File: src/rtl/mac_sequencer.sv
// mac_sequencer: issues operand address pairs for one dot product and drives the accumulator
// control code aligned to the multiplier pipeline. Build option MAC_SEQ_CONTINUE_EN adds the cont input.
`ifndef ACCUMULATOR_HOLD
`define ACCUMULATOR_HOLD       2'b00
`endif
`ifndef ACCUMULATOR_LOAD
`define ACCUMULATOR_LOAD       2'b01
`endif
`ifndef ACCUMULATOR_ACCUMULATE
`define ACCUMULATOR_ACCUMULATE 2'b10
`endif
`ifndef ACCUMULATOR_COMPLEMENT
`define ACCUMULATOR_COMPLEMENT 2'b11
`endif

// state | meaning
// IDLE  | waiting for start, control held
// ISSUE | one operand read per cycle for len cycles
// DRAIN | reads finished, waiting for the tag pipeline to empty
// NEG   | complement the accumulated sum
// FIN   | done pulse, then back to IDLE
module mac_sequencer #(
  parameter int ADDR_WIDTH   = 9,
  parameter int LEN_WIDTH    = 6,
  parameter int MULT_LATENCY = 2
) (
  input  logic                  clock,
  input  logic                  resetn,
  input  logic                  start,
  input  logic [LEN_WIDTH-1:0]  len,
  input  logic [ADDR_WIDTH-1:0] base_a,
  input  logic [ADDR_WIDTH-1:0] base_b,
  input  logic                  dir_b,
  input  logic                  negate,
`ifdef MAC_SEQ_CONTINUE_EN
  input  logic                  cont,
`endif
  output logic                  rd_en,
  output logic [ADDR_WIDTH-1:0] addr_a,
  output logic [ADDR_WIDTH-1:0] addr_b,
  output logic [1:0]            control,
  output logic                  busy,
  output logic                  done
);

  typedef enum logic [2:0] {
    S_IDLE,
    S_ISSUE,
    S_DRAIN,
    S_NEG,
    S_FIN
  } state_t;

  localparam logic [ADDR_WIDTH-1:0] ADDR_ONE = ADDR_WIDTH'(1);
  localparam logic [LEN_WIDTH-1:0]  LEN_ONE  = LEN_WIDTH'(1);

  state_t                  state_q;
  logic [LEN_WIDTH-1:0]    cnt_q;
  logic [ADDR_WIDTH-1:0]   addr_a_q;
  logic [ADDR_WIDTH-1:0]   addr_b_q;
  logic                    dir_q;
  logic                    neg_q;
  logic                    first_q;
  logic                    rd_en_q;
  logic                    busy_q;
  logic                    done_q;
  logic [MULT_LATENCY-1:0] tag_v_q;
  logic [MULT_LATENCY-1:0] tag_f_q;
  logic                    first_init;
  logic                    drain_clear;

`ifdef MAC_SEQ_CONTINUE_EN
  assign first_init = ~cont;
`else
  assign first_init = 1'b1;
`endif

  // The last stage is being consumed this cycle, so only the earlier stages must be empty.
  always_comb begin
    drain_clear = 1'b1;
    for (int i = 0; i < MULT_LATENCY - 1; i++) begin
      if (tag_v_q[i]) drain_clear = 1'b0;
    end
  end

  always_comb begin
    control = `ACCUMULATOR_HOLD;
    if (state_q == S_NEG) begin
      control = `ACCUMULATOR_COMPLEMENT;
    end else if (tag_v_q[MULT_LATENCY-1]) begin
      control = tag_f_q[MULT_LATENCY-1] ? `ACCUMULATOR_LOAD : `ACCUMULATOR_ACCUMULATE;
    end
  end

  always_ff @(posedge clock or negedge resetn) begin
    if (!resetn) begin
      state_q  <= S_IDLE;
      cnt_q    <= '0;
      addr_a_q <= '0;
      addr_b_q <= '0;
      dir_q    <= 1'b0;
      neg_q    <= 1'b0;
      first_q  <= 1'b0;
      rd_en_q  <= 1'b0;
      busy_q   <= 1'b0;
      done_q   <= 1'b0;
      tag_v_q  <= '0;
      tag_f_q  <= '0;
    end else begin
      for (int i = MULT_LATENCY - 1; i > 0; i--) begin
        tag_v_q[i] <= tag_v_q[i-1];
        tag_f_q[i] <= tag_f_q[i-1];
      end
      tag_v_q[0] <= rd_en_q;
      tag_f_q[0] <= rd_en_q & first_q;
      done_q     <= 1'b0;

      case (state_q)
        S_IDLE: begin
          if (start) begin
            cnt_q    <= len;
            addr_a_q <= base_a;
            addr_b_q <= base_b;
            dir_q    <= dir_b;
            neg_q    <= negate;
            first_q  <= first_init;
            if (len == '0) begin
              state_q <= S_FIN;
              done_q  <= 1'b1;
            end else begin
              state_q <= S_ISSUE;
              rd_en_q <= 1'b1;
              busy_q  <= 1'b1;
            end
          end
        end
        S_ISSUE: begin
          first_q <= 1'b0;
          if (cnt_q == LEN_ONE) begin
            rd_en_q <= 1'b0;
            state_q <= S_DRAIN;
          end else begin
            cnt_q    <= cnt_q - LEN_ONE;
            addr_a_q <= addr_a_q + ADDR_ONE;
            addr_b_q <= dir_q ? (addr_b_q - ADDR_ONE) : (addr_b_q + ADDR_ONE);
          end
        end
        S_DRAIN: begin
          if (drain_clear) begin
            if (neg_q) begin
              state_q <= S_NEG;
            end else begin
              state_q <= S_FIN;
              busy_q  <= 1'b0;
              done_q  <= 1'b1;
            end
          end
        end
        S_NEG: begin
          state_q <= S_FIN;
          busy_q  <= 1'b0;
          done_q  <= 1'b1;
        end
        S_FIN: begin
          state_q <= S_IDLE;
        end
        default: begin
          state_q <= S_IDLE;
        end
      endcase
    end
  end

  assign rd_en  = rd_en_q;
  assign addr_a = addr_a_q;
  assign addr_b = addr_b_q;
  assign busy   = busy_q;
  assign done   = done_q;

endmodule

File: config.mk
export PLATFORM = asap7
export DESIGN_NAME = mac_sequencer
export DESIGN_NICKNAME = d
export VERILOG_FILES = /design/src/rtl/mac_sequencer.sv
export SDC_FILE = /design/constraint.sdc
export NUM_CORES = 1
export LEC_CHECK = 0
export ABC_CLOCK_PERIOD_IN_PS = 300
export BUFFER_PORTS_ARGS = -buffer_cell BUFx2_ASAP7_75t_R
export CORE_UTILIZATION = 45
export CORNER = BC
export DETAILED_ROUTE_END_ITERATION = 16
export PLACE_DENSITY = 0.68
export SYNTH_ARGS = -nofsm -noshare
export SYNTH_HDL_FRONTEND = slang
export SYNTH_SLANG_ARGS = --single-unit
export TNS_END_PERCENT = 100
File: constraint.sdc
# times in ps, capacitances in fF
create_clock -name clock -period 300 [get_ports clock]
set_input_delay 45 -clock clock [delete_from_list [all_inputs] [get_ports clock]]
set_output_delay 45 -clock clock [all_outputs]
set_load 1 [all_outputs]
==> Word level (Yosys, flattened, before mapping) <==
Index checks and enable logic that the tools add are counted.
{ "totals": {"regBits": 37} }
{ "op_classes": {"n_addsub": 4, "eq_ne": 10, "n_mux": 33, "n_bitwise": 1, "reduce_logical": 10} }
{ "op_table": {"columns": ["op", "n"], "rows": [
  ["9-bit 2-to-1 mux", 5],
  ["9-bit case mux with 2 select lines", 2],
  ["9-bit by 1-bit adder with 9-bit output (second input constant)", 2],
  ["3-bit 2-to-1 mux", 5],
  ["6-bit 2-to-1 mux", 2],
  ["2-bit inequality test (second input constant)", 6],
  ["3-bit case mux with 4 select lines", 1],
  ["6-bit case mux with 2 select lines", 1],
  ["1-bit 2-to-1 mux", 10],
  ["9-bit by 1-bit subtractor with 9-bit output (second input constant)", 1],
  ["3-bit by 2-bit equality test with 1-bit output (second input constant)", 2],
  ["6-bit by 1-bit equality test with 1-bit output (second input constant)", 1],
  ["6-bit logical NOT", 1],
  ["2-bit 2-to-1 mux", 3],
  ["1-bit case mux with 3 select lines", 2],
  ["3-bit AND reduction", 2],
  ["6-bit by 1-bit subtractor with 6-bit output (second input constant)", 1],
  ["5-bit AND reduction", 1],
  ["1-bit case mux with 2 select lines", 2],
  ["2-bit AND reduction", 2],
  ["4-bit AND reduction", 1],
  ["3-bit by 1-bit equality test with 1-bit output (second input constant)", 1],
  ["3-bit logical NOT", 1],
  ["3-bit nonzero test", 1],
  ["other kinds (2)", 2]
]} }

==> Depth between registers and ports, before layout <==
Gate-level depths: netlist of run 1.
{ "logic_depth": {"ltp_word": 4, "ltp_mapped": 8} }

==> Worst setup path after synthesis of run 1 <==
No wires, ideal clock.
{ "synth_timing": {"path_type": "register -> register", "startpoint": "reg dir_q", "endpoint": "reg addr_b_q[8], in the netlist addr_b[8]", "setup_ps": 15.4, "t_arrival_ps": 202.9, "required_ps": 284.6, "path_slack_ps": 81.7, "path_stages_with_launch": 8, "n_path_buf": 0, "cell_sequence": "DFFASRHQNx1 -> INVx1 -> FAx1 -> AND4x1 -> AND5x1 -> AO21x1 -> OAI21x1 -> AOI22x1"} }
{ "synth_via": {"elab_chain_len": 3} }
{ "synth_rtl": {"columns": ["element", "line", "rtl"], "rows": [
  ["start, declared", "61", "logic dir_q;"],
  ["start signal, assigned", "124", "dir_q <= dir_b;"],
  ["9-bit 2-to-1 mux", "145", "addr_b_q <= dir_q ? (addr_b_q - ADDR_ONE) : (addr_b_q + ADDR_ONE);"],
  ["9-bit 2-to-1 mux", "139", "if (cnt_q == LEN_ONE) begin"],
  ["9-bit case mux with 2 select lines", "118", "case (state_q)"],
  ["end signal, assigned", "123", "addr_b_q <= base_b;"],
  ["end signal, assigned", "145", null],
  ["end, declared", "60", "logic [ADDR_WIDTH-1:0] addr_b_q;"]
]} }
No other way between the ends. The select of a mux whose other input is x is not followed.
A chain may end at the register's enable or synchronous reset.

==> Worst setup path after layout of run 1 <==
Same ends and word-level chain as after synthesis.

==> out/qor.tcl, run 1 <==
set qor(worst-slew-pin-transition_ps) 123
set qor(fin_tns_setup_ps) 0
set qor(overflow) 0
set qor(syn_area_um2) 35.5
set qor(route.final.wire_length_um) 727
set qor(fill_cells) 449
set qor(cts-buffers-inserted) 5
set qor(routedLengthm2_um) 279
set qor(detail-route-antenna-nets) 0
set qor(final_cell_area_um2) 41.9
set qor(first_iter_violations) 87
set qor(final_layout_size_suffix_gt1_share_pct) 31.2
set qor(cp_max_delay_cell) {DFFASRHQNx1_ASAP7_75t_R}
set qor(aggregate_global_route_resource_usage_pct) 7.72
set qor(core_area_um2) 76.5
set qor(finClkSkew_ps) 3.79
set qor(timing.final.crit_period_ps) 238
set qor(cp_data_required_time_ps) 330
set qor(fp-row-count) 32
set qor(post-route-period-util_pct) 79.4
set qor(m3_wirelength_um) 346
set qor(viasPerCell) 6.83
set qor(run_status) {finished clean}
set qor(power.leakage_uw) 0.0203
set qor(design.die.area_um2) 118
set qor(synth.largest_area_cell) {DFFASRHQNx1_ASAP7_75t_R}
set qor(worstSetupStartpointType) {register}
set qor(chipHeight_um) 10.9
set qor(cts_max_level) 2
set qor(post-route-drc-count) 0
set qor(dpl-instance-area_um2) 41.2
set qor(vias) 2761
set qor(initial_utilization_pct) 46.4
set qor(synth_area_leaders) {DFFASRHQNx1_ASAP7_75t_R (39%), AO21x1_ASAP7_75t_R (6.6%), AOI22x1_ASAP7_75t_R (6.6%), INVx1_ASAP7_75t_R (4.7%), OAI22x1_ASAP7_75t_R (4.1%)}
set qor(commonest_non_fill_non_tap_cell_in_the_layout) {BUFx2_ASAP7_75t_R}
set qor(worst_slew_margin_rel_pct) 61.6
set qor(worst_setup_path_end_kind) {register}
set qor(postLayoutSetupSlackWorst_ps) 61.7
set qor(timing_worst_setup_path_type) {reg2reg}
set qor(yosysUniqueCellTypes) 38
set qor(placer_congestion) 0.524
set qor(power.density_nw_per_um2) 32700
set qor(grt_pass1_wl_mm) 1.21
set qor(tritoncts_num_sinks) 37
set qor(synthesis.instances) 258
set qor(area_growth_pct) 18.0
set qor(syn_avg_cell_area_um2) 0.138
set qor(report.final.setup_viol) 0
set qor(worstHoldPathType) {in2reg}
set qor(rsz0062_at_grt) {no}
set qor(finish.net_count) 369
set qor(number_of_global_route_vias_before_repair) 2552
set qor(io_buffer_count) 51
set qor(wire_per_inst_um) 1.80
set qor(cp_cell_sequence) {INVx1 -> FAx1 -> AND4x1 -> AND5x1 -> AO21x1 -> OAI21x1 -> AOI22x1}
set qor(fmaxAchievable_mhz) 4200
set qor(peakVddDrop_mv) 7.61
set qor(worstPathArrival_ps) 268
set qor(clk-insertion-delay-late_ps) 41
set qor(grt_start_max_net_pins) 38
set qor(cts_hold_repair.buffers) 0
set qor(num_io_pins) 52
set qor(cap_viol_max_count) 0
set qor(die_x_um) 10.9
set qor(crit_path_max_incr_delay_ps) 58
set qor(ctsRootBufferMaster) {BUFx2_ASAP7_75t_R}
set qor(hold_viol) 0
set qor(m4_length_um) 73
set qor(postCtsSetupRepairBufs) 0
set qor(antennaDiodeCount) 0
set qor(report.final.slew_viol_count) 0
set qor(fin_worst_hold_slack_ps) 15.5
set qor(postSynthRegisterBits) 37
set qor(area_share_of_the_largest_cell_type_after_synthesis_pct) 39.5
set qor(cts-resized-gates) 0
set qor(synth.yosys.warnings) 1
set qor(mostFrequentLayoutCells) {BUFx2_ASAP7_75t_R (56), INVx1_ASAP7_75t_R (38), DFFASRHQNx1_ASAP7_75t_R (37), TIEHIx1_ASAP7_75t_R (37), AO21x1_ASAP7_75t_R (27)}
set qor(holdPathStages) 3
set qor(clock_tree_from_tritoncts) {built}
set qor(p_total_uw) 1370
set qor(cts.reportedPaths.clkPinSlew_ps) 29
set qor(reg2reg_depth) 7
set qor(dpl_worst_slack_ps) 66.2
set qor(hpwlAfterDp_um) 538
set qor(drt_pre_antenna_iters) 2
set qor(synth_sequential_area_ratio_pct) 39.5
set qor(cts.path.max_buffers) 2
set qor(critPathMaxFanout) 7
routing by layer:
metal | global-route usage [%] | share of wire [%]
M7 | 0 | 0
M6 | 0 | 0
M5 | 2.67 | 3.9
M4 | 2.64 | 10
M3 | 14.9 | 48
M2 | 17.6 | 38
layout make-up:
class | instances | area, um2 | area share [%]
clock buffer | 6 | 0.539 | 1.29
clock inverter | 2 | 0.160 | 0.382
inverter | 39 | 1.72 | 4.10
multi-input combinational | 163 | 17.8 | 42.4
sequential | 37 | 14.0 | 33.4
tap | 64 | 1.87 | 4.45
tie | 37 | 1.62 | 3.86
timing repair buffer | 56 | 4.21 | 10.0
final timing paths:
path	slack, ps	end	from
hold reg to reg	32	tag_f_q[1]	tag_f_q[0]
max in group asynchronous	252	addr_a[1]	resetn
setup reg to reg	62	addr_b[8]	dir_q
setup / recovery	62	addr_b[8]	dir_q
hold / removal	16	addr_b[4]	base_b[4]
min in group asynchronous	23	addr_b[1]	resetn
sequential cells by signal, summed over array words and instances, names as in the netlist, 2 cells and up:
signal and cells:
tag_v_q 2, cnt_q 6, tag_f_q 2, state_q 3
addr_b 9, addr_a 9
cell usage after synthesis (all sizes together):
cell type	instances
INV	39
DFFASRHQN	37
AO21	28
OR3	19
BUF	18
AOI22	16
OAI21	11
OA21	10
OAI22	10
AND2	9
NAND2	9
AND4	7
NOR2	6
OR2	6
AND3	5
AOI21	5
OA211	5
OR4	4
OR5	3
AND5	2
AO22	2
AO32	2
FA	1
NAND3	1
OA22	1
TIEHI	1
XNOR2	1
power by group:
group	total (uW)	switching [uW]	internal [uW]
sequential	455	135	320
clock	111	68.9	41.7
combinational	808	427	381
total	1370	630	743
critical path, delay by kind of cell (launching register included):
family / cells / cell delay [ps]
AND/OR/NAND/NOR: 2 / 60
adder cells (fa/ha/maj): 1 / 43
AO/OA/AOI/OAI: 3 / 38
buffers and inverters: 1 / 27
flip-flops: 1 / 58
logic make-up (layout without fill, tap and decap cells):
family,after synthesis,in the layout,synth area share [%]
AO/OA/AOI/OAI,90,90,29.2
other,1,37,0.123
buffers and inverters,57,103,10.3
XOR/XNOR,1,1,0.451
adder cells (fa/ha/maj),1,1,0.574
AND/OR/NAND/NOR,71,71,19.9
flip-flops,37,37,39.5
per-stage QoR:
stage          std cells  util, %
2_1_floorplan        294        -
3_3_place_gp         396     53.9
3_5_place_dp         396     53.9
4_1_cts              404     54.8
5_1_grt              404     54.8
6_report             404     54.8
Power figures use the tool's default switching activity.
==> run 2, diff against run 1 <==
--- a/config.mk
+++ b/config.mk
@@ -5,7 +5,7 @@
 export SDC_FILE = /design/constraint.sdc
 export NUM_CORES = 1
 export LEC_CHECK = 0
-export ABC_CLOCK_PERIOD_IN_PS = 300
+export ABC_CLOCK_PERIOD_IN_PS = 250
 export BUFFER_PORTS_ARGS = -buffer_cell BUFx2_ASAP7_75t_R
 export CORE_UTILIZATION = 45
 export CORNER = BC
==> constraint.sdc (replaced) <==
# times in ps, capacitances in fF
create_clock -name clock -period 250 [get_ports clock]
set_input_delay 37.5 -clock clock [delete_from_list [all_inputs] [get_ports clock]]
set_output_delay 37.5 -clock clock [all_outputs]
set_load 1 [all_outputs]
==> out/qor.tcl, run 2 (synthesized netlist as in run 1, its figures left out) <==
set qor(run_status) {finished clean}
set qor(cp-startpoint) {state_q[0]}
set qor(timing.final.crit_period_ps) 225
set qor(route.final.wire_length_um) 746
set qor(rr_startpoint) {state_q[0]}
set qor(pwr-share-comb_pct) 60.3
set qor(num_io_pins) 52
set qor(worstHoldPathType) {in2reg}
set qor(placedCellCount) 401
set qor(area_growth_pct) 19.2
set qor(core_area_um2) 76.5
set qor(antennaDiodeCount) 0
set qor(power.net_switching_uw) 772
set qor(cts.reportedPaths.clkPinSlew_ps) 30
set qor(post-route-period-util_pct) 89.9
set qor(worst_slew_margin_rel_pct) 61.3
set qor(power.density_nw_per_um2) 39500
set qor(grt_pass1_wl_mm) 1.20
set qor(pwr-share-clk_pct) 7.2
set qor(report.final.setup_viol) 0
set qor(clk-insertion-delay-late_ps) 41
set qor(viasPerCell) 6.74
set qor(final_cell_area_um2) 42.3
set qor(first_iter_violations) 103
set qor(wire_per_inst_um) 1.82
set qor(cts.path.max_buffers) 2
set qor(drt_pre_antenna_iters) 2
set qor(placer_congestion) 0.526
set qor(postCtsSetupRepairBufs) 0
set qor(power.leakage_uw) 0.0207
set qor(report.final.slew_viol_count) 0
set qor(commonest_non_fill_non_tap_cell_in_the_layout) {BUFx2_ASAP7_75t_R}
set qor(io_buffer_count) 51
set qor(power_report.internal_total_uw) 901
set qor(cts_max_level) 2
set qor(cts-buffers-inserted) 5
set qor(die_x_um) 10.9
set qor(dpl_worst_slack_ps) 32.8
set qor(power_frac_seq_pct) 32.5
set qor(finClkSkew_ps) 4.87
set qor(cts-resized-gates) 0
set qor(detail-route-antenna-nets) 0
set qor(hpwlAfterDp_um) 558
set qor(fp-row-count) 32
set qor(dpl-instance-area_um2) 41.7
set qor(ctsRootBufferMaster) {BUFx2_ASAP7_75t_R}
set qor(worst-slew-pin-transition_ps) 124
set qor(cts_hold_repair.buffers) 0
set qor(worst_setup_path_end_kind) {register}
set qor(worstSetupStartpointType) {register}
set qor(postLayoutSetupSlackWorst_ps) 25.3
set qor(design.die.area_um2) 118
set qor(fmaxAchievable_mhz) 4450
set qor(number_of_global_route_vias_before_repair) 2495
set qor(mostFrequentLayoutCells) {BUFx2_ASAP7_75t_R (56), INVx1_ASAP7_75t_R (38), DFFASRHQNx1_ASAP7_75t_R (37), TIEHIx1_ASAP7_75t_R (37), AO21x1_ASAP7_75t_R (27)}
set qor(overflow) 0
set qor(timing_worst_setup_path_type) {reg2reg}
set qor(tritoncts_num_sinks) 37
set qor(final-instance-count-excl-fill) 409
set qor(vias) 2755
set qor(aggregate_global_route_resource_usage_pct) 7.74
set qor(fin_tns_setup_ps) 0
set qor(hold_viol) 0
set qor(hold_path_startpoint) {base_b[2]}
set qor(post-route-drc-count) 0
set qor(final_layout_size_suffix_gt1_share_pct) 32.2
set qor(peakVddDrop_mv) 8.75
set qor(switching_share_pct) 46.1
set qor(cap_viol_max_count) 0
set qor(critPathMaxFanout) 12
set qor(worstPathArrival_ps) 252
set qor(rsz0062_at_grt) {no}
set qor(grt_start_max_net_pins) 38
set qor(clock_tree_from_tritoncts) {built}
set qor(initial_utilization_pct) 46.4
set qor(chipHeight_um) 10.9
set qor(p_total_uw) 1670
set qor(cp_data_required_time_ps) 277
set qor(finish.net_count) 374
set qor(fill_cells) 441
[run 2: metal layers]
layer  wire length [um]  track usage, %
M3                  364            14.8
M5                   30            2.74
M4                   74            2.51
M6                    0               0
M7                    0               0
M2                  276            17.8
[run 2: metrics by stage]
| stage | utilization, % | hold slack [ps] |
|---|---|---|
| floorplan | - | 20.6 |
| global placement | 54.5 | 31.3 |
| detailed placement | 54.5 | 31.6 |
| CTS | 55.3 | 7.28 |
| global route | 55.3 | 5.53 |
| finish | 55.3 | 7.45 |
[run 2: worst max-delay path, stage by stage, from the launching register on]
cell	delay [ps]
DFFASRHQNx1_ASAP7_75t_R	72
AND4x2_ASAP7_75t_R	44
INVx2_ASAP7_75t_R	16
OAI21x1_ASAP7_75t_R	23
BUFx3_ASAP7_75t_R	29
OA211x2_ASAP7_75t_R	22
[run 2: layout make-up]
| class | instances | area (um2) | area share, % |
|---|---|---|---|
| inverter | 39 | 1.72 | 4.06 |
| tap | 64 | 1.87 | 4.41 |
| clock inverter | 3 | 0.248 | 0.585 |
| tie | 37 | 1.62 | 3.82 |
| timing repair buffer | 61 | 4.71 | 11.1 |
| sequential | 37 | 14.0 | 33.1 |
| clock buffer | 5 | 0.365 | 0.861 |
| multi-input combinational | 163 | 17.8 | 42.0 |
[run 2: final timing paths]
kind	slack [ps]	end	cells after the start
setup / recovery	25	addr_a[0]	5
hold reg to reg	32	tag_f_q[1]	1
setup reg to reg	25	addr_a[0]	5
min in group asynchronous	16	state_q[0]	1
max in group asynchronous	209	cnt_q[5]	1
hold / removal	7	addr_b[2]	3
[run 2: power by group through the flow]
stage / Sequential, uW / Combinational [uW] / Clock [uW]
after floorplan: 482 / 941 / 0
after global placement: 547 / 1000 / 0
after detailed placement: 549 / 1010 / 0
after CTS: 543 / 1010 / 122
after global routing: 553 / 1060 / 127
final: 543 / 1010 / 120
==> run 3, diff against run 2 <==
--- a/config.mk
+++ b/config.mk
@@ -11,6 +11,7 @@
 export CORNER = BC
 export DETAILED_ROUTE_END_ITERATION = 16
 export PLACE_DENSITY = 0.68
+export RECOVER_POWER = 100
 export SYNTH_ARGS = -nofsm -noshare
 export SYNTH_HDL_FRONTEND = slang
 export SYNTH_SLANG_ARGS = --single-unit
==> out/qor.tcl, run 3 (synthesized netlist as in run 1, its figures left out) <==
set qor(worstSetupStartpointType) {register}
set qor(post-route-drc-count) 0
set qor(timing_worst_setup_path_type) {reg2reg}
set qor(mostFrequentLayoutCells) {BUFx2_ASAP7_75t_R (59), INVx1_ASAP7_75t_R (38), DFFASRHQNx1_ASAP7_75t_R (37), TIEHIx1_ASAP7_75t_R (37), AO21x1_ASAP7_75t_R (27)}
set qor(cp_data_required_time_ps) 276
set qor(fin_tns_setup_ps) 0
set qor(aggregate_global_route_resource_usage_pct) 7.74
set qor(cts_max_level) 2
set qor(worst_setup_path_end_kind) {register}
set qor(fp-row-count) 32
set qor(fill_cells) 442
set qor(rsz0062_at_grt) {no}
set qor(wire_per_inst_um) 1.81
set qor(fmaxAchievable_mhz) 4340
set qor(drt_pre_antenna_iters) 2
set qor(num_io_pins) 52
set qor(placer_congestion) 0.526
set qor(cp_max_delay_cell) {DFFASRHQNx1_ASAP7_75t_R}
set qor(fin_worst_hold_slack_ps) 7.30
set qor(commonest_non_fill_non_tap_cell_in_the_layout) {BUFx2_ASAP7_75t_R}
set qor(vias) 2739
set qor(design.die.area_um2) 118
set qor(power.leakage_uw) 0.0206
set qor(clock_tree_from_tritoncts) {built}
set qor(worst_slew_margin_rel_pct) 61.5
set qor(post-route-period-util_pct) 92.1
set qor(initial_utilization_pct) 46.4
set qor(report.final.setup_viol) 0
set qor(worst-path-buf-inv) 2
set qor(cts-buffers-inserted) 5
set qor(worstPathArrival_ps) 256
set qor(cts.reportedPaths.clkPinSlew_ps) 30
set qor(worstHoldPathType) {in2reg}
set qor(final_layout_size_suffix_gt1_share_pct) 31.9
set qor(overflow) 0
set qor(cts.path.max_buffers) 2
set qor(finish.net_count) 374
set qor(finClkSkew_ps) 4.80
set qor(crit_path_max_incr_delay_ps) 72
set qor(route.final.wire_length_um) 741
set qor(report.final.slew_viol_count) 0
set qor(die_x_um) 10.9
set qor(clk-insertion-delay-late_ps) 41
set qor(io_buffer_count) 51
set qor(number_of_global_route_vias_before_repair) 2495
set qor(cts_hold_repair.buffers) 0
set qor(cap_viol_max_count) 0
set qor(timing.final.crit_period_ps) 230
set qor(antennaDiodeCount) 0
set qor(hold_viol) 0
set qor(grt_start_max_net_pins) 38
set qor(chipHeight_um) 10.9
set qor(cts-resized-gates) 0
set qor(first_iter_violations) 95
set qor(core_area_um2) 76.5
set qor(grt_pass1_wl_mm) 1.20
set qor(critPathMaxFanout) 12
set qor(area_growth_pct) 19.0
set qor(cp_cell_sequence) {AND4x1 -> INVx2 -> OAI21x1 -> BUFx3 -> OAI21x1 -> AOI22x1}
set qor(viasPerCell) 6.70
set qor(detail-route-antenna-nets) 0
set qor(worst-slew-pin-transition_ps) 123
set qor(hpwlAfterDp_um) 558
set qor(area.sequential_um2) 14.0
set qor(power.density_nw_per_um2) 39500
set qor(postCtsSetupRepairBufs) 0
set qor(peakVddDrop_mv) 8.89
set qor(crit_family) {flip-flops}
set qor(ctsRootBufferMaster) {BUFx2_ASAP7_75t_R}
set qor(cp_common_cell) {OAI21x1_ASAP7_75t_R}
set qor(run_status) {finished clean}
set qor(multi_input_area_um2) 17.8
set qor(tritoncts_num_sinks) 37
## run 3: changes by cell type in the layout (fill, tap and decap cells not counted)
cell                before  now
BUFx2_ASAP7_75t_R       56   59
AND4x1_ASAP7_75t_R       4    5
AND4x2_ASAP7_75t_R       3    2
BUFx3_ASAP7_75t_R        8    5
## run 3: path summary, 6_finish.rpt
check	cells after the start	slack, ps	end	from
min in group asynchronous	1	16	state_q[0]	resetn
max reg2reg	6	20	addr_b[8]	state_q[0]
min reg2reg	1	32	tag_f_q[1]	tag_f_q[0]
max in group asynchronous	1	209	cnt_q[5]	resetn
min	3	7	addr_b[2]	base_b[2]
max	6	20	addr_b[8]	state_q[0]
## run 3: final cells by class
class	instances	share of cell area, %
multi-input cells	163	42.0
clock buffers	5	0.862
tie cells	37	3.83
clock inverters	3	0.586
well taps	64	4.41
flip-flops and latches	37	33.2
inverters	39	4.07
repair buffers	61	11.0
## run 3: through the flow
stage,worst slack [ps],std cells,utilization [%],instance area [um2],total power (uW)
finish,19.8,409,55.3,42.3,1670
global route,11.8,409,55.3,42.3,1730
CTS,27.1,409,55.3,42.3,1680
detailed placement,32.8,401,54.5,41.7,1560
global placement,34.7,401,54.5,41.7,1550
floorplan,31.7,294,-,37.1,1420
## run 3: metal layers
layer | vias up | wire (um) | global-route usage [%] | share of wire [%]
M7 | - | 0 | 0 | 0
M2 | 1494 | 276 | 17.8 | 37
M3 | 173 | 359 | 14.8 | 48
M5 | 0 | 30 | 2.74 | 4.0
M1 | 1038 | - | - | -
M6 | 0 | 0 | 0 | 0
M4 | 34 | 75 | 2.51 | 10
## run 3: report_power, final
| part | switching [uW] | leakage (uW) | total [uW] | internal, uW |
|---|---|---|---|---|
| sequential | 159 | 0.00445 | 543 | 384 |
| clock | 85.4 | 0.000397 | 121 | 35.3 |
| combinational | 528 | 0.0157 | 1000 | 477 |
| total | 772 | 0.0206 | 1670 | 897 |
## run 3: worst register-to-register path: cells and delay by family, from the launching register on
| kind | cells | stage delay (ps) |
|---|---|---|
| AO/OA/AOI/OAI | 3 | 49 |
| buffers and inverters | 2 | 47 |
| flip-flops | 1 | 72 |
| AND/OR/NAND/NOR | 1 | 46 |
